**src/rtl/reg_alloc_unit.sv**
```systemverilog
// rtl/reg_alloc_unit.sv - per-warp register-pair allocator with combinational lookup
//
// Purpose: hands each newly launched hardware warp a private set of physical
// register pairs out of a shared pool, one pair per cycle. It returns the pairs
// to the pool when the warp exits. It also translates (warp, architectural
// register) into a physical register address for the register-file stage.
//
// Ports:
//   clk, rst                 clock, asynchronous active-low reset
//   Update_TM_RAU            allocation request pulse
//   Nreg_TM_RAU              pairs requested (0..MAX_PAIRS legal)
//   HWWarpID_TM_RAU          hardware warp being launched
//   SWWarpID_TM_RAU          software warp ID stored for that warp
//   Alloc_BusyBar_RAU_TM     1 = idle, can accept an Update (registered)
//   Exit_IB_RAU_TM           warp exit pulse
//   WarpID_IU_TM             exiting warp
//   WarpID_RF_RAU            lookup warp
//   ArchReg_RF_RAU           lookup architectural register
//   PhyReg_RAU_RF            physical register address (combinational)
//   Valid_RAU_RF             lookup hit (combinational)
//   SWWarpID_RAU_RF          stored software ID of the lookup warp (combinational)
//   FreePairs_RAU            number of unowned pairs (registered)
//   Err_RAU                  sticky protocol error, cleared only by reset
//
// Port widths are sized for the default parameter set (8 warps, 16 pairs, 4 per warp).

module reg_alloc_unit #(
  parameter int NUM_WARPS = 8,
  parameter int NUM_PAIRS = 16,
  parameter int MAX_PAIRS = 4
) (
  input  logic       clk,
  input  logic       rst,
  input  logic       Update_TM_RAU,
  input  logic [2:0] Nreg_TM_RAU,
  input  logic [2:0] HWWarpID_TM_RAU,
  input  logic [7:0] SWWarpID_TM_RAU,
  output logic       Alloc_BusyBar_RAU_TM,
  input  logic       Exit_IB_RAU_TM,
  input  logic [2:0] WarpID_IU_TM,
  input  logic [2:0] WarpID_RF_RAU,
  input  logic [2:0] ArchReg_RF_RAU,
  output logic [4:0] PhyReg_RAU_RF,
  output logic       Valid_RAU_RF,
  output logic [7:0] SWWarpID_RAU_RF,
  output logic [4:0] FreePairs_RAU,
  output logic       Err_RAU
);

  typedef enum logic {S_IDLE = 1'b0, S_ALLOC = 1'b1} state_t;

  state_t                 r_state;
  state_t                 w_state_nxt;
  logic [NUM_PAIRS-1:0]   r_bitmap;
  logic [NUM_WARPS-1:0]   r_valid;
  logic [2:0]             r_npairs [NUM_WARPS];
  logic [3:0]             r_slot   [NUM_WARPS][MAX_PAIRS];
  logic [7:0]             r_swid   [NUM_WARPS];
  logic [2:0]             r_aw;     // warp currently being allocated
  logic [2:0]             r_an;     // pairs it asked for
  logic [2:0]             r_k;      // pairs granted so far
  logic [4:0]             r_free;
  logic                   r_err;

  logic                   w_idle;
  logic                   w_upd_ok;
  logic                   w_upd_bad;
  logic                   w_exit_ok;
  logic                   w_exit_bad;
  logic                   w_found;
  logic [3:0]             w_idx;
  logic                   w_grant;
  logic                   w_last;
  logic                   w_fail;
  logic [NUM_PAIRS-1:0]   w_freemask;
  logic [NUM_PAIRS-1:0]   w_allocmask;
  logic [NUM_PAIRS-1:0]   w_bitmap_nxt;
  logic [4:0]             w_used;
  logic [1:0]             w_lp;
  logic                   w_lv;

  assign w_idle     = (r_state == S_IDLE);
  assign w_upd_ok   = Update_TM_RAU && w_idle && (Nreg_TM_RAU <= 3'(MAX_PAIRS))
                      && !r_valid[HWWarpID_TM_RAU];
  assign w_upd_bad  = Update_TM_RAU && !w_upd_ok;
  // The warp mid-allocation cannot exit: its slot list is still being built.
  assign w_exit_ok  = Exit_IB_RAU_TM && r_valid[WarpID_IU_TM]
                      && !(!w_idle && (WarpID_IU_TM == r_aw));
  assign w_exit_bad = Exit_IB_RAU_TM && !w_exit_ok;

  // Lowest free pair. Scanning downward lets the last hit (lowest index) win.
  // It looks at the pre-exit bitmap, so pairs freed this cycle are reused next cycle.
  always_comb begin
    w_found = 1'b0;
    w_idx   = '0;
    for (int i = NUM_PAIRS - 1; i >= 0; i--) begin
      if (!r_bitmap[i]) begin
        w_found = 1'b1;
        w_idx   = 4'(i);
      end
    end
  end

  assign w_grant = !w_idle && w_found;
  assign w_last  = w_grant && ((r_k + 3'd1) == r_an);
  assign w_fail  = !w_idle && !w_found;

  always_comb begin
    w_freemask = '0;
    if (w_exit_ok) begin
      for (int s = 0; s < MAX_PAIRS; s++) begin
        if (3'(s) < r_npairs[WarpID_IU_TM]) begin
          w_freemask[r_slot[WarpID_IU_TM][s]] = 1'b1;
        end
      end
    end
  end

  always_comb begin
    w_allocmask = '0;
    if (w_grant) begin
      w_allocmask[w_idx] = 1'b1;
    end
  end

  assign w_bitmap_nxt = (r_bitmap & ~w_freemask) | w_allocmask;

  always_comb begin
    w_used = '0;
    for (int i = 0; i < NUM_PAIRS; i++) begin
      w_used = w_used + 5'(w_bitmap_nxt[i]);
    end
  end

  // FSM: state register
  always_ff @(posedge clk or negedge rst) begin
    if (!rst) begin
      r_state <= S_IDLE;
    end else begin
      r_state <= w_state_nxt;
    end
  end

  // FSM: next state
  always_comb begin
    w_state_nxt = r_state;
    case (r_state)
      S_IDLE: begin
        if (w_upd_ok && (Nreg_TM_RAU != 3'd0)) begin
          w_state_nxt = S_ALLOC;
        end
      end
      S_ALLOC: begin
        if (w_last || w_fail) begin
          w_state_nxt = S_IDLE;
        end
      end
      default: w_state_nxt = S_IDLE;
    endcase
  end

  // FSM: outputs
  always_comb begin
    Alloc_BusyBar_RAU_TM = (r_state == S_IDLE);
  end

  // Datapath: pool bitmap, per-warp tables, allocation progress
  always_ff @(posedge clk or negedge rst) begin
    if (!rst) begin
      r_bitmap <= '0;
      r_valid  <= '0;
      r_aw     <= '0;
      r_an     <= '0;
      r_k      <= '0;
      r_free   <= 5'(NUM_PAIRS);
      r_err    <= 1'b0;
      for (int w = 0; w < NUM_WARPS; w++) begin
        r_npairs[w] <= '0;
        r_swid[w]   <= '0;
        for (int s = 0; s < MAX_PAIRS; s++) begin
          r_slot[w][s] <= '0;
        end
      end
    end else begin
      r_bitmap <= w_bitmap_nxt;
      r_free   <= 5'(NUM_PAIRS) - w_used;
      if (w_upd_bad || w_exit_bad || w_fail) begin
        r_err <= 1'b1;
      end
      if (w_exit_ok) begin
        r_valid[WarpID_IU_TM] <= 1'b0;
      end
      if (w_upd_ok) begin
        r_valid[HWWarpID_TM_RAU]  <= 1'b1;
        r_npairs[HWWarpID_TM_RAU] <= Nreg_TM_RAU;
        r_swid[HWWarpID_TM_RAU]   <= SWWarpID_TM_RAU;
        r_aw                      <= HWWarpID_TM_RAU;
        r_an                      <= Nreg_TM_RAU;
        r_k                       <= '0;
      end
      if (w_grant) begin
        r_slot[r_aw][r_k[1:0]] <= w_idx;
        r_k                    <= r_k + 3'd1;
      end
      // Pool exhausted: the warp keeps what it already got.
      if (w_fail) begin
        r_npairs[r_aw] <= r_k;
      end
    end
  end

  // Lookup: each pair holds an even/odd register couple selected by ArchReg[0].
  assign w_lp = ArchReg_RF_RAU[2:1];
  assign w_lv = r_valid[WarpID_RF_RAU]
                && ({1'b0, w_lp} < r_npairs[WarpID_RF_RAU])
                && (w_idle || (WarpID_RF_RAU != r_aw) || ({1'b0, w_lp} < r_k));

  assign Valid_RAU_RF    = w_lv;
  assign PhyReg_RAU_RF   = w_lv ? {r_slot[WarpID_RF_RAU][w_lp], ArchReg_RF_RAU[0]} : 5'd0;
  assign SWWarpID_RAU_RF = r_swid[WarpID_RF_RAU];
  assign FreePairs_RAU   = r_free;
  assign Err_RAU         = r_err;

endmodule

```
**config.mk**
```make
export PLATFORM = asap7
export DESIGN_NAME = reg_alloc_unit
export DESIGN_NICKNAME = d
export VERILOG_FILES = /design/src/rtl/reg_alloc_unit.sv
export SDC_FILE = /design/constraint.sdc
export NUM_CORES = 1
export LEC_CHECK = 0
export BUFFER_PORTS_ARGS = -buffer_cell BUFx2_ASAP7_75t_R
export CAP_MARGIN = 20
export CORE_MARGIN = 0.5
export CORE_UTILIZATION = 49
export CORNER = TC
export CTS_CLUSTER_DIAMETER = 5
export DETAILED_ROUTE_END_ITERATION = 10
export GPL_TIMING_DRIVEN = 0
export PLACE_DENSITY = 0.67
export SYNTH_ARGS = -nofsm -noshare
export SYNTH_HDL_FRONTEND = slang
export SYNTH_SLANG_ARGS = --single-unit
```
**constraint.sdc**
```tcl
# times in ps, capacitances in fF
create_clock -name clk -period 1815 [get_ports clk]
set_clock_uncertainty 10 [all_clocks]
set_input_delay 90.75 -clock clk [delete_from_list [all_inputs] [get_ports clk]]
set_output_delay 90.75 -clock clk [all_outputs]
set_load 5 [all_outputs]
```
Yosys cells after proc, flatten, opt, wreduce, memory -nomap -nowiden
Cells that the tools add are included.
W data, S select, Z words.
- $add $sub $neg: 17
- $lt $le $gt $ge: 31
- equal/unequal tests: 3
- muxes and demuxes: 103
- bitwise logic cells: 16
- reductions and logical operators: 36
- operators by type and width (operator ; count):
    $mux W16 ; 14
    $bwmux W128 ; 1
    $bmux W16 S3 ; 2
    $mux W4 ; 19
    $bwmux W64 ; 1
    $or A16 B16 Y16 ; 4
    $add A5 B1 Y5 ; 11
    $bwmux W24 ; 2
    $demux W16 S3 ; 1
    $mux W24 ; 2
    $mux W8 ; 5
    $mux W1 ; 28
    $lt A4 B5 Y1 const B ; 5
    $bmux W8 S3 ; 1
    $demux W8 S3 ; 1
    $logic_and A1 B1 Y1 ; 24
    $mux W3 ; 8
    $demux W1 S4 ; 5
    $ge A4 B1 Y1 const B ; 5
    $bmux W3 S3 ; 2
    $demux W3 S3 ; 2
    $and A16 B16 Y16 ; 1
    $ge A4 B4 Y1 const B ; 4
    $not A16 Y16 ; 1
    other kinds (33) ; 57
- bits in registers: 256
- output and inout bits: 21
- logic and storage cells: 262

Depth between registers and ports, before layout
Gate-level depths: netlist of run 1.
- depth in word-level cells: 38
- gate-level depth with buffers: 23

Least setup slack after synthesis of run 1
Ideal clock, no wire load.
- path kind: input to register
- start: input port WarpID_IU_TM[2]
- end: register r_free[3] (netlist: FreePairs_RAU[3])
- library setup time: 18.9 ps
- data arrival time: 799.2 ps
- required time: 1786.1 ps
- slack: 986.9 ps
- stages: 21
- path through: BUFx6f -> BUFx3 -> BUFx2 -> NAND2x1 -> OA211x2 -> OR3x1 -> OA211x2 -> AO32x1 -> AO221x1 -> AND2x2 -> OA22x2 -> FAx1 -> INVx1 -> NAND2x1 -> FAx1 -> FAx1 -> FAx1 -> XOR2x2 -> XNOR2x2 -> OA21x2 -> XOR2x2
- longest elaborated chain between the ends: 38
- ends and longest elaborated chain (what ; line ; source):
    start: declaration ; 40 ; input logic [2:0] WarpID_IU_TM,
    $not A3 Y4 (implied by the code) ; 112, 113 ;
    $bmux W16 S3 ; 113 ; w_freemask[r_slot[WarpID_IU_TM][s]] = 1'b1;
    $mux W16 (implied by the code) (2 in a row) ; 113 ;
    $lt A4 B5 Y1 (implied by the code) / $ge A4 B1 Y1 (equally long branches) ; 113 ;
    $logic_and A1 B1 Y1 (implied by the code) ; 113 ;
    $mux W1 (implied by the code) ; 113 ;
    $demux W1 S4 ; 113 ;
    $mux W16 ; 112 ; if (3'(s) < r_npairs[WarpID_IU_TM]) begin
    [... 12 more ...] ; -- ;
    $or A16 B16 Y16 * ; 126 ; assign w_bitmap_nxt = (r_bitmap & ~w_freemask) | w_allocmask;
    $add A1 B1 Y2 ; 131 ; w_used = w_used + 5'(w_bitmap_nxt[i]);
    $add A2 B1 Y3 ; 131 ;
    $add A3 B1 Y4 ; 131 ;
    $add A4 B1 Y5 ; 131 ;
    $add A5 B1 Y5 (10 in a row) ; 131 ;
    $add A5 B1 Y5 * ; 131 ;
    $sub A5 B5 Y5 * ; 186 ; r_free <= 5'(NUM_PAIRS) - w_used;
    end signal: assignment ; 175 ; r_free <= 5'(NUM_PAIRS);
    end signal: assignment ; 186 ;
    end: declaration ; 62 ; logic [4:0] r_free;
Every way passes the cells marked *; elsewhere a longest branch is shown, timed or not. The select of a mux whose other input is x is not followed.
A chain may end at the register's enable or synchronous reset.

Worst setup path in the final report of run 1
- start: register r_npairs[20] in the netlist's numbering
- end: register r_free[3] (netlist: FreePairs_RAU[3])
- longest elaborated chain between the ends: 34
- ends and longest elaborated chain (what ; line ; source):
    start: declaration ; 56 ; logic [2:0] r_npairs [NUM_WARPS];
    start signal: indexed assignment ; 195 ; r_npairs[HWWarpID_TM_RAU] <= Nreg_TM_RAU;
    start signal: indexed assignment ; 207 ; r_npairs[r_aw] <= r_k;
    $bmux W3 S3 * ; 112 ;
    $mux W3 (implied by the code) * (2 in a row) ; 112 ;
    $lt A1 B3 Y1 ; 112 ;
    $mux W16 ; 112 ;
    $mux W16 ; 110 ; if (w_exit_ok) begin
    $or A16 B16 Y16 (no source line) ; -- ;
    $mux W16 ; 112 ;
    $mux W16 ; 110 ;
    [... 8 more ...] ; -- ;
    $or A16 B16 Y16 * ; 126 ;
    $add A1 B1 Y2 ; 131 ;
    $add A2 B1 Y3 ; 131 ;
    $add A3 B1 Y4 ; 131 ;
    $add A4 B1 Y5 ; 131 ;
    $add A5 B1 Y5 (10 in a row) ; 131 ;
    $add A5 B1 Y5 * ; 131 ;
    $sub A5 B5 Y5 * ; 186 ;
Marked as above.

==> out/qor.log, run 1 <==
[synthesis] post-synth top area share 39.2%
[floorplanning] starting utilization of the core area 49.3%
[route] post-route antenna net violation count 0
[floorplanning] number of top-level pins 48
[route] aggregate routed wire length 7.27 mm
[timing] worst slew margin relative to its limit 22.0%
[route] sum of M3 wire segment lengths after detailed routing 3.29 mm
[clock_network] Resize count post-CTS 0
[synthesis] syn avg cell area 0.133 um^2
[global_route] Overflow after GRT 0
[route] Pre-Repair DR Iteration Count 4
[synthesis] share of the yosys chip area belonging to registers 39.2%
[timing] crit path time final 838 ps
[critical_path] critical path class flip-flop to flip-flop
[finish] Antenna Diode Count 0
[timing] achievable frequency 1.19 GHz
[timing] final setup violation count 0
[clock_network] total clock sinks 256
[route] number of DRC violations after detailed-routing iteration 0 564
[synthesis] top post-synthesis cells by count 256 x DFFASRHQNx1_ASAP7_75t_R, 245 x AO21x1_ASAP7_75t_R, 200 x NAND2x1_ASAP7_75t_R
[synthesis] flip-flop cell with the highest count after synthesis DFFASRHQNx1_ASAP7_75t_R
[synthesis] Synth area leader DFFASRHQNx1_ASAP7_75t_R
[outcome] status complete, no violations
[power_and_ir_drop] areal power density over the cells 3800 nW/um^2
[placement] gp weighted congestion 0.670
[route] wire length on M2 2.54 mm
[critical_path] Setup crit end kind flip-flop
[timing] smallest setup slack after layout 977 ps
[global_route] maximum number of pins on one net before global-route repair 99
[clock_network] maximum clock insertion buffer count 3
[synthesis] count of synthesis-stage warnings from yosys 1
[power_and_ir_drop] IR Drop Worst-Case VDD 2.48 mV
[timing] post-route fraction of the period consumed by the critical path 46.2%
[floorplanning] die extent in y 23.5 um
[finish] count of fill cells added during filler insertion 2713
[placement] post-placement setup slack 901 ps
[critical_path] slowest cell on the critical path FAx1_ASAP7_75t_R
[finish] Final Non-Filler Cells 2409
[critical_path] library cell appearing most often on the critical path FAx1_ASAP7_75t_R
[synthesis] Synth area leaders DFFASRHQNx1_ASAP7_75t_R 39%, AO21x1_ASAP7_75t_R 8.6%, NAND2x1_ASAP7_75t_R 7.1%
[route] Via Count 20200
[floorplanning] Horiz. Die Dim 23.5 um
[clock_network] total CTS buffers 42
[timing] Worst Hold Slack 10.4 ps
[critical_path] sort of element at the start of the critical path flip-flop
[route] DRC violation count after routing 0
[global_route] overall routing resource usage 15.6%
[global_route] global-route wire length before repair 10.5 mm
[critical_path] Crit path largest cell delay 80 ps
[clock_network] Clk pin slew, worst setup/hold paths 11 ps
[clock_network] clock insertion delay at the later pin of the skew report 98 ps
[finish] Total Nets Final 2246
[route] ratio of routed vias to standard cells 8.39
[synthesis] number of synthesized register bits 256
[floorplanning] area enclosed by the die boundary 552 um^2
[clock_network] root buffer cell BUFx8_ASAP7_75t_R
[power_and_ir_drop] LEAKAGE 212 nW
[power_and_ir_drop] overall power consumption 1.09 mW
[synthesis] dominant cell by count in the synthesized netlist DFFASRHQNx1_ASAP7_75t_R
[route] drt wl/cell 3.02 um
[critical_path] data arrival time of the critical path 899 ps
[synthesis] share of flip-flops with an asynchronous set or reset 100%
[flow_run] max_cap viols 0
[critical_path] cell-by-cell trace of the critical path AND2x2, AO21x1, OA22x2, NAND2x1, BUFx2, AO21x1, AND3x1, AO221x1, AND2x2, OA22x2, FAx1, INVx1, NAND2x1, FAx1, FAx1, FAx1, XOR2x2, XNOR2x2, OA21x2, XOR2x2
[synthesis] gate count of the mapped netlist 1867
[floorplanning] Core Footprint 502 um^2
[timing] count of pins over their slew limit 0
[min_path] class of the most critical hold timing path input port to async pin
[critical_path] worst-path fanout max 10
[placement] HPWL Detailed 5.36 mm
[placement] number of placed instances, taps included 2332
[clock_network] CTS tree built
[synthesis] Cell variety after synth 43
[global_route] vias in the first global route 17400
[timing] worst-margin pin slew 250 ps
[clock_network] H-Tree Depth 2
[finish] share of layout cells above drive strength 1 29.6%
[timing] TNS Setup 0 ps
[synthesis] cell area after synthesis 248 um^2
[clock_network] count of buffers added by post-CTS timing repair for setup 0
[placement] I/O Buffers 42
[finish] area added between synthesis and finish 15.4%
[critical_path] worst endpoint required time 1877 ps
[floorplanning] total number of placement rows 83
[route] routed length on M4 1.19 mm
[timing] RSZ-0062 raised after global routing no
[timing] Hold Violations, Final 0
-- state kept, by name (all words and copies together) (netlist names), 5 cells and up --
signal,flops
r_bitmap,16
r_valid,8
r_swid,64
r_npairs,24
FreePairs_RAU,5
r_slot,128
-- worst max-delay path: cells and delay by family, from the launching register on --
| family | cells | cell delay [ps] |
|---|---|---|
| AOI/OAI and AO/OA | 6 | 163 |
| xor gates and xnor gates | 3 | 119 |
| adders and majority gates | 4 | 246 |
| buffers and inverters | 2 | 60 |
| DFF | 1 | 69 |
| and+or+nand+nor | 5 | 142 |
-- worst paths after layout --
kind                                          to           start  depth (start not counted)  slack (ps)
worst min-delay path                  r_slot[40]             rst                          2          10
worst min register to register        r_valid[5]      r_valid[5]                          1          56
max in group asynchronous             r_swid[58]             rst                          3        1632
worst max register to register  FreePairs_RAU[3]    r_npairs[20]                         20         977
worst max-delay path            FreePairs_RAU[3]    r_npairs[20]                         20         977
min in group clk                         Err_RAU  Exit_IB_RAU_TM                          2          14
-- layout by cell type, fill, tap and decap left out, types with 8 or more instances in the layout --
cell,instances
OA22x2_ASAP7_75t_R,25
OR2x2_ASAP7_75t_R,38
NOR2x1_ASAP7_75t_R,199
AND3x1_ASAP7_75t_R,31
AND4x1_ASAP7_75t_R,14
TIEHIx1_ASAP7_75t_R,256
OR4x1_ASAP7_75t_R,14
XOR2x2_ASAP7_75t_R,10
OA21x2_ASAP7_75t_R,123
INVx1_ASAP7_75t_R,129
OAI21x1_ASAP7_75t_R,43
DFFASRHQNx1_ASAP7_75t_R,256
BUFx16f_ASAP7_75t_R,38
AO32x1_ASAP7_75t_R,13
NAND2x1_ASAP7_75t_R,200
AND2x2_ASAP7_75t_R,98
AOI21x1_ASAP7_75t_R,19
AO221x1_ASAP7_75t_R,21
AO21x1_ASAP7_75t_R,245
FAx1_ASAP7_75t_R,8
BUFx2_ASAP7_75t_R,153
XNOR2x2_ASAP7_75t_R,8
OA211x2_ASAP7_75t_R,104
BUFx8_ASAP7_75t_R,14
OAI22x1_ASAP7_75t_R,22
OR3x1_ASAP7_75t_R,77
-- power breakdown --
part           total (mW)  switching (mW)  internal, mW
Sequential          0.307          0.0655         0.241
Clock               0.275          0.0932         0.182
Combinational       0.505           0.252         0.254
Total                1.09           0.410         0.676
-- what timing repair did --
| action | 4_1_cts | 5_1_grt |
|---|---|---|
| endpoints found under the hold margin | 21 | 0 |
| setup endpoints to repair | 0 | 0 |
| hold buffers | 1 | 0 |
-- cell type report --
| type | count | area, um^2 | area share (%) |
|---|---|---|---|
| Multi-Input combinational cell | 1357 | 135 | 47.3 |
| Sequential cell | 256 | 97.0 | 33.9 |
| Clock buffer | 58 | 15.4 | 5.37 |
| Tie cell | 256 | 11.2 | 3.91 |
| Buffer | 122 | 9.67 | 3.38 |
| Inverter | 131 | 5.76 | 2.01 |
| Tap cell | 166 | 4.84 | 1.69 |
| Timing Repair Buffer | 45 | 4.11 | 1.44 |
| Clock inverter | 18 | 2.76 | 0.963 |
-- logic make-up after synthesis --
family / share of synthesized area [%]
buf+inv: 6.22
flops: 39.2
simple gates: 24.5
xor+xnor: 1.31
other cells: 0.0177
compound gates: 27.7
fa+ha+maj: 1.03
-- routing by layer --
layer / share of wire, % / GRT usage [%]
M4: 16 / 6.70
M5: 3.2 / 3.50
M2: 35 / 37.8
M3: 45 / 28.9
M6: 0.25 / 0.275
M7: 0 / 0
-- per-stage QoR --
stage	area (um^2)	util (%)
final	286	57.0
after global routing	286	57.0
after CTS	286	57.0
after detailed placement	268	53.3
after global placement	267	53.1
after floorplan	259	-
Note: power is estimated with default switching activity, not from simulation.
==> run 2: changes to the inputs <==
--- a/config.mk
+++ b/config.mk
@@ -5,6 +5,7 @@
 export SDC_FILE = /design/constraint.sdc
 export NUM_CORES = 1
 export LEC_CHECK = 0
+export ABC_AREA = 1
 export BUFFER_PORTS_ARGS = -buffer_cell BUFx2_ASAP7_75t_R
 export CAP_MARGIN = 20
 export CORE_MARGIN = 0.5
@@ -13,7 +14,7 @@
 export CTS_CLUSTER_DIAMETER = 5
 export DETAILED_ROUTE_END_ITERATION = 10
 export GPL_TIMING_DRIVEN = 0
-export PLACE_DENSITY = 0.67
+export PLACE_DENSITY = 0.7
 export SYNTH_ARGS = -nofsm -noshare
 export SYNTH_HDL_FRONTEND = slang
 export SYNTH_SLANG_ARGS = --single-unit
==> constraint.sdc (replaced) <==
# times in ps, capacitances in fF
create_clock -name clk -period 693 [get_ports clk]
set_clock_uncertainty 10 [all_clocks]
set_input_delay 34.65 -clock clk [delete_from_list [all_inputs] [get_ports clk]]
set_output_delay 34.65 -clock clk [all_outputs]
set_load 5 [all_outputs]
==> out/qor.log, run 2 <==
[clock_network] maximum clock insertion buffer count 3
[synthesis] post-synth top area share 37.8%
[clock_network] root buffer cell BUFx8_ASAP7_75t_R
[timing] final setup violation count 4
[floorplanning] Horiz. Die Dim 23.9 um
[power_and_ir_drop] overall power consumption 3.15 mW
[timing] smallest setup slack after layout -61.0 ps
[power_and_ir_drop] IR Drop Worst-Case VDD 8.31 mV
[min_path] class of the most critical hold timing path input port to async pin
[synthesis] dominant cell by count in the synthesized netlist AO21x1_ASAP7_75t_R
[placement] HPWL Detailed 5.29 mm
[global_route] overall routing resource usage 15.3%
[floorplanning] starting utilization of the core area 49.6%
[synthesis] number of synthesized register bits 256
[global_route] global-route wire length before repair 10.6 mm
[critical_path] data arrival time of the critical path 815 ps
[route] routed length on M4 958 um
[route] post-route antenna net violation count 0
[floorplanning] die extent in y 23.9 um
[finish] count of fill cells added during filler insertion 2793
[critical_path] library cell appearing most often on the critical path FAx1_ASAP7_75t_R
[route] Pre-Repair DR Iteration Count 4
[synthesis] gate count of the mapped netlist 2019
[timing] worst slew margin relative to its limit 30.7%
[finish] biggest registers after layout r_slot: 128 flops, r_swid: 64 flops, r_npairs: 24 flops
[placement] I/O Buffers 44
[timing] count of pins over their slew limit 0
[timing] TNS Setup -201 ps
[floorplanning] area enclosed by the die boundary 571 um^2
[critical_path] critical path class flip-flop to flip-flop
[critical_path] slowest cell on the critical path DFFASRHQNx1_ASAP7_75t_R
[finish] most frequent cells in the layout 383 x AO21x1_ASAP7_75t_R, 276 x NOR2x1_ASAP7_75t_R, 256 x DFFASRHQNx1_ASAP7_75t_R, 256 x TIEHIx1_ASAP7_75t_R, 206 x BUFx2_ASAP7_75t_R
[clock_network] H-Tree Depth 2
[critical_path] Crit path largest cell delay 73 ps
[power_and_ir_drop] LEAKAGE 229 nW
[finish] Antenna Diode Count 0
[route] Via Count 20600
[outcome] status complete, but fails checks
[timing] achievable frequency 1.33 GHz
[clock_network] total CTS buffers 42
[synthesis] cell area after synthesis 257 um^2
[global_route] Overflow after GRT 0
[clock_network] total clock sinks 256
[finish] flip-flop count of the largest register after layout 128
[outcome] violations in the final reports setup timing
[route] DRC violation count after routing 0
[route] ratio of routed vias to standard cells 7.79
[flow_run] max_cap viols 0
[route] sum of M3 wire segment lengths after detailed routing 3.63 mm
[critical_path] worst-path fanout max 4
[floorplanning] Core Footprint 518 um^2
[finish] commonest non-fill, non-tap cell in the layout AO21x1_ASAP7_75t_R
[finish] share of layout cells above drive strength 1 24.1%
[global_route] maximum number of pins on one net before global-route repair 82
[finish] Sequential Area 97.0 um^2
[clock_network] Clk pin slew, worst setup/hold paths 11 ps
[finish] area added between synthesis and finish 17.9%
[synthesis] syn avg cell area 0.127 um^2
[synthesis] flip-flop cell with the highest count after synthesis DFFASRHQNx1_ASAP7_75t_R
[timing] Hold Violations, Final 0
[clock_network] clock insertion delay at the later pin of the skew report 97 ps
[route] drt wl/cell 2.74 um
[critical_path] cell-by-cell trace of the critical path NAND2x1, NAND3x1, NAND2x1, NOR2x2, NAND2x2, BUFx6f, BUFx3, BUFx3, AND3x1, AOI21x1, AND3x1, OAI21x1, OAI21x1, FAx1, XOR2x2, FAx1, FAx1, FAx1, XOR2x2, XOR2x2, NAND3x2, XOR2x1
[timing] worst-margin pin slew 222 ps
[synthesis] share of the yosys chip area belonging to registers 37.8%
[synthesis] share of flip-flops with an asynchronous set or reset 100%
[finish] Total Nets Final 2477
[power_and_ir_drop] areal power density over the cells 10400 nW/um^2
[synthesis] Synth area leaders DFFASRHQNx1_ASAP7_75t_R 38%, AO21x1_ASAP7_75t_R 13%, NOR2x1_ASAP7_75t_R 9.5%
[critical_path] Setup crit end kind flip-flop
[critical_path] sort of element at the start of the critical path flip-flop
[timing] crit path time final 754 ps
[critical_path] worst endpoint required time 754 ps
[timing] post-route fraction of the period consumed by the critical path 109%
[route] aggregate routed wire length 7.25 mm
[route] number of DRC violations after detailed-routing iteration 0 496
[synthesis] count of synthesis-stage warnings from yosys 1
[clock_network] CTS tree built
[synthesis] Cell variety after synth 41
[global_route] vias in the first global route 18100
[placement] gp weighted congestion 0.697
[finish] multi-input combinational cell area 139 um^2
[synthesis] Synth area leader DFFASRHQNx1_ASAP7_75t_R
[timing] RSZ-0062 raised after global routing yes
[floorplanning] total number of placement rows 84
[synthesis] top post-synthesis cells by count 383 x AO21x1_ASAP7_75t_R, 279 x NOR2x1_ASAP7_75t_R, 256 x DFFASRHQNx1_ASAP7_75t_R
[floorplanning] number of top-level pins 48
[route] wire length on M2 2.46 mm
[finish] register name with the most flops r_slot
[run 2: cell count changes after synthesis, sizes merged, moves of 14 or more]
cell,previous run,this run
AO21,245,384
OA211,104,11
NOR2,200,283
INV,131,199
OR3,77,26
AOI21,19,68
AND2,98,61
AND3,31,68
OA21,123,96
OA22,25,0
BUF,122,144
NAND3,1,15
OAI22,22,8
OR4,14,0
[run 2: what timing repair did]
action	4_1_cts	5_1_grt
setup buffers	24	3
hold endpoints to repair	276	0
endpoints found under the setup margin	4	4
cloned	0	0
pin swaps	28	18
resized for setup	14	2
hold buffers	51	0
[run 2: final timing paths]
path	slack, ps	endpoint	cells after the start	from
setup / recovery	-61	FreePairs_RAU[3]	22	r_npairs[23]
hold / removal	5	r_slot[18]	4	rst
setup reg to reg	-61	FreePairs_RAU[3]	22	r_npairs[23]
hold reg to reg	57	r_bitmap[11]	1	r_bitmap[11]
max in group asynchronous	453	FreePairs_RAU[4]	5	rst
min in group clk	7	r_an[1]	4	Nreg_TM_RAU[1]
[run 2: cells by family after synthesis]
kind of cell             count (synthesis)  synth area share, %
buffers and inverters                  343                 8.45
AND/OR/NAND/NOR                        700                 24.6
AO/OA/AOI/OAI                          690                 27.3
flip-flops                             256                 37.8
XOR/XNOR                                19                 1.19
other                                    1               0.0170
adder cells (fa/ha/maj)                 10                0.738
[run 2: report_power, final]
group	internal, mW	switching (mW)
registers	0.682	0.164
clock network	0.480	0.252
logic	0.731	0.842
[run 2: final cells by class]
type | count | share of cell area [%]
flip-flops and latches | 256 | 32.0
repair buffers | 125 | 3.55
multi-input cells | 1419 | 45.8
clock inverters | 21 | 1.06
plain buffers | 143 | 4.24
inverters | 199 | 2.97
tie cells | 256 | 3.70
well taps | 168 | 1.62
clock buffers | 56 | 5.06
[run 2: critical path: cells and delay by family, from the launching register on]
kind / cells / cell delay, ps
flops: 1 / 73
fa+ha+maj: 4 / 217
buf+inv: 3 / 56
simple gates: 8 / 181
xor+xnor: 4 / 140
compound gates: 3 / 47
[run 2: per-layer routing]
layer	up-vias	share of wire [%]	GRT usage, %
M4	188	13	4.18
M7	-	0.34	0.456
M3	1741	50	32.0
M1	7256	-	-
M2	11400	34	35.6
M5	8	2.4	2.63
M6	8	0.028	0
[run 2: per-stage QoR]
step / hold slack (ps) / setup WS (ps) / cell area [um^2] / std cells / util (%)
4_1_cts: 2.52 / -60.1 / 303 / 2640 / 58.4
3_3_place_gp: 57.2 / -109 / 276 / 2486 / 53.3
3_5_place_dp: 31.9 / -127 / 278 / 2489 / 53.6
5_1_grt: 2.81 / -85.6 / 303 / 2643 / 58.5
6_report: 5.08 / -61.0 / 303 / 2643 / 58.5
2_1_floorplan: -2.02 / -24.7 / 268 / 2274 / -
==> run 3: changes to the inputs <==
--- a/config.mk
+++ b/config.mk
@@ -14,7 +14,7 @@
 export CTS_CLUSTER_DIAMETER = 5
 export DETAILED_ROUTE_END_ITERATION = 10
 export GPL_TIMING_DRIVEN = 0
-export PLACE_DENSITY = 0.7
+export PLACE_DENSITY = 0.67
 export SYNTH_ARGS = -nofsm -noshare
 export SYNTH_HDL_FRONTEND = slang
 export SYNTH_SLANG_ARGS = --single-unit
==> out/qor.log, run 3 (same netlist as run 2, synthesis figures left out) <==
[timing] achievable frequency 1.36 GHz
[floorplanning] Horiz. Die Dim 23.9 um
[power_and_ir_drop] overall power consumption 3.20 mW
[finish] Total Nets Final 2498
[power_and_ir_drop] LEAKAGE 233 nW
[timing] count of pins over their slew limit 0
[critical_path] worst reg2reg startpoint r_slot[116]
[placement] gp weighted congestion 0.720
[route] number of DRC violations after detailed-routing iteration 0 452
[placement] I/O Buffers 44
[outcome] violations in the final reports hold timing, setup timing
[finish] flip-flop count of the largest register after layout 128
[finish] area added between synthesis and finish 18.6%
[critical_path] startpoint of the most critical setup path r_slot[116]
[finish] most frequent cells in the layout 382 x AO21x1_ASAP7_75t_R, 274 x NOR2x1_ASAP7_75t_R, 256 x DFFASRHQNx1_ASAP7_75t_R, 256 x TIEHIx1_ASAP7_75t_R, 206 x NAND2x1_ASAP7_75t_R
[route] ratio of routed vias to standard cells 7.77
[min_path] class of the most critical hold timing path input port to async pin
[finish] count of fill cells added during filler insertion 2762
[floorplanning] die extent in y 23.9 um
[route] DRC violation count after routing 0
[flow_run] max_cap viols 0
[floorplanning] number of top-level pins 48
[timing] worst slew margin relative to its limit 30.2%
[critical_path] register-to-register setup slack -41 ps
[power_and_ir_drop] IR Drop Worst-Case VDD 7.92 mV
[global_route] vias in the first global route 17900
[critical_path] critical path class flip-flop to flip-flop
[critical_path] data arrival time of the critical path 795 ps
[finish] commonest non-fill, non-tap cell in the layout AO21x1_ASAP7_75t_R
[floorplanning] area enclosed by the die boundary 571 um^2
[clock_network] H-Tree Depth 2
[finish] share of layout cells above drive strength 1 25.2%
[timing] final setup violation count 4
[timing] worst-margin pin slew 223 ps
[critical_path] worst-path fanout max 3
[clock_network] clock insertion delay at the later pin of the skew report 98 ps
[timing] crit path time final 734 ps
[clock_network] total clock sinks 256
[finish] register name with the most flops r_slot
[timing] Hold Violations, Final 2
[timing] RSZ-0062 raised after global routing yes
[placement] HPWL Detailed 5.32 mm
[critical_path] sort of element at the start of the critical path flip-flop
[timing] post-route fraction of the period consumed by the critical path 106%
[global_route] maximum number of pins on one net before global-route repair 82
[floorplanning] total number of placement rows 84
[route] Via Count 20700
[placement] total placed instance area 278 um^2
[finish] Sequential Area 97.0 um^2
[timing] TNS Setup -112 ps
[route] aggregate routed wire length 7.31 mm
[finish] Finished Cell Area 305 um^2
[timing] smallest setup slack after layout -41.5 ps
[finish] multi-input combinational cell area 139 um^2
[route] post-route antenna net violation count 0
[clock_network] root buffer cell BUFx8_ASAP7_75t_R
[floorplanning] Core Footprint 518 um^2
[global_route] Overflow after GRT 0
[timing] Worst Hold Slack -0.383 ps
[power_and_ir_drop] areal power density over the cells 10500 nW/um^2
[clock_network] Clk pin slew, worst setup/hold paths 12 ps
[clock_network] total CTS buffers 44
[route] Pre-Repair DR Iteration Count 4
[global_route] global-route wire length before repair 10.6 mm
[clock_network] maximum clock insertion buffer count 3
[floorplanning] starting utilization of the core area 49.6%
[critical_path] worst endpoint required time 753 ps
[finish] biggest registers after layout r_slot: 128 flops, r_swid: 64 flops, r_npairs: 24 flops
[global_route] overall routing resource usage 15.5%
[critical_path] Setup crit end kind flip-flop
[route] drt wl/cell 2.74 um
[clock_network] CTS tree built
[outcome] status complete, but fails checks
[finish] Antenna Diode Count 0
run 3: changes by cell type in the layout (fill, tap and decap cells not counted), moves of 3 or more:
cell	before	now
BUFx3_ASAP7_75t_R	43	65
INVx2_ASAP7_75t_R	10	20
INVx1_ASAP7_75t_R	185	176
BUFx16f_ASAP7_75t_R	38	41
BUFx2_ASAP7_75t_R	206	203
INVx5_ASAP7_75t_R	3	6
run 3: layout make-up:
cell class / instances / share of cell area [%]
plain buffers: 143 / 4.22
clock buffers: 59 / 5.34
clock inverters: 21 / 0.703
inverters: 199 / 3.00
multi-input cells: 1419 / 45.5
flip-flops and latches: 256 / 31.9
well taps: 168 / 1.61
tie cells: 256 / 3.68
repair buffers: 144 / 4.09
run 3: through the flow:
| step | util, % | std cells | setup slack [ps] |
|---|---|---|---|
| 2_1_floorplan | - | 2274 | -24.7 |
| 3_3_place_gp | 53.3 | 2486 | -111 |
| 3_5_place_dp | 53.6 | 2489 | -121 |
| 4_1_cts | 58.6 | 2654 | -48.4 |
| 5_1_grt | 58.8 | 2665 | -68.1 |
| 6_report | 58.8 | 2665 | -41.5 |
run 3: path summary, 6_finish.rpt:
path	endpoint	cells after the start
worst max register to register	FreePairs_RAU[3]	22
min in group clk	r_an[1]	4
worst max-delay path	FreePairs_RAU[3]	22
max in group asynchronous	FreePairs_RAU[4]	5
worst min-delay path	r_slot[36]	3
worst min register to register	r_bitmap[3]	1
run 3: repair_timing:
item | CTS | global route
setup buffers | 37 | 11
pin swaps | 28 | 10
endpoints found under the setup margin | 4 | 4
resized for setup | 25 | 2
hold endpoints to repair | 292 | 0
hold buffers | 49 | 0
run 3: metal layers:
metal  part of all wire [%]  wire (um)  global-route usage [%]  up-vias
M3                       50       3620                    32.0     1698
M6                     0.11          8                       0        2
M2                       35       2530                    36.2    11500
M5                      2.8        207                    2.96        7
M7                    0.096          7                   0.129        -
M4                       13        936                    4.19      200
M1                        -          -                       -     7299
run 3: where the power goes:
group	switching, mW	internal [mW]
logic	0.851	0.749
clock network	0.250	0.504
registers	0.160	0.682
total	1.26	1.94
run 3: critical path: stages, from the launching register on:
cell,delay [ps]
DFFASRHQNx1_ASAP7_75t_R,69
INVx2_ASAP7_75t_R,19
NAND2x1_ASAP7_75t_R,13
AOI21x1_ASAP7_75t_R,15
OAI21x1_ASAP7_75t_R,16
NAND2x2_ASAP7_75t_R,24
INVx1_ASAP7_75t_R,16
NOR2x1_ASAP7_75t_R,18
AND2x2_ASAP7_75t_R,29
AOI22x1_ASAP7_75t_R,15
NAND3x1_ASAP7_75t_R,22
AOI21x1_ASAP7_75t_R,14
AOI21x1_ASAP7_75t_R,25
FAx1_ASAP7_75t_R,65
INVx1_ASAP7_75t_R,18
NAND2x1_ASAP7_75t_R,22
FAx1_ASAP7_75t_R,62
FAx1_ASAP7_75t_R,40
FAx1_ASAP7_75t_R,68
XOR2x2_ASAP7_75t_R,45
XOR2x2_ASAP7_75t_R,32
NAND3x2_ASAP7_75t_R,21
XOR2x1_ASAP7_75t_R,24
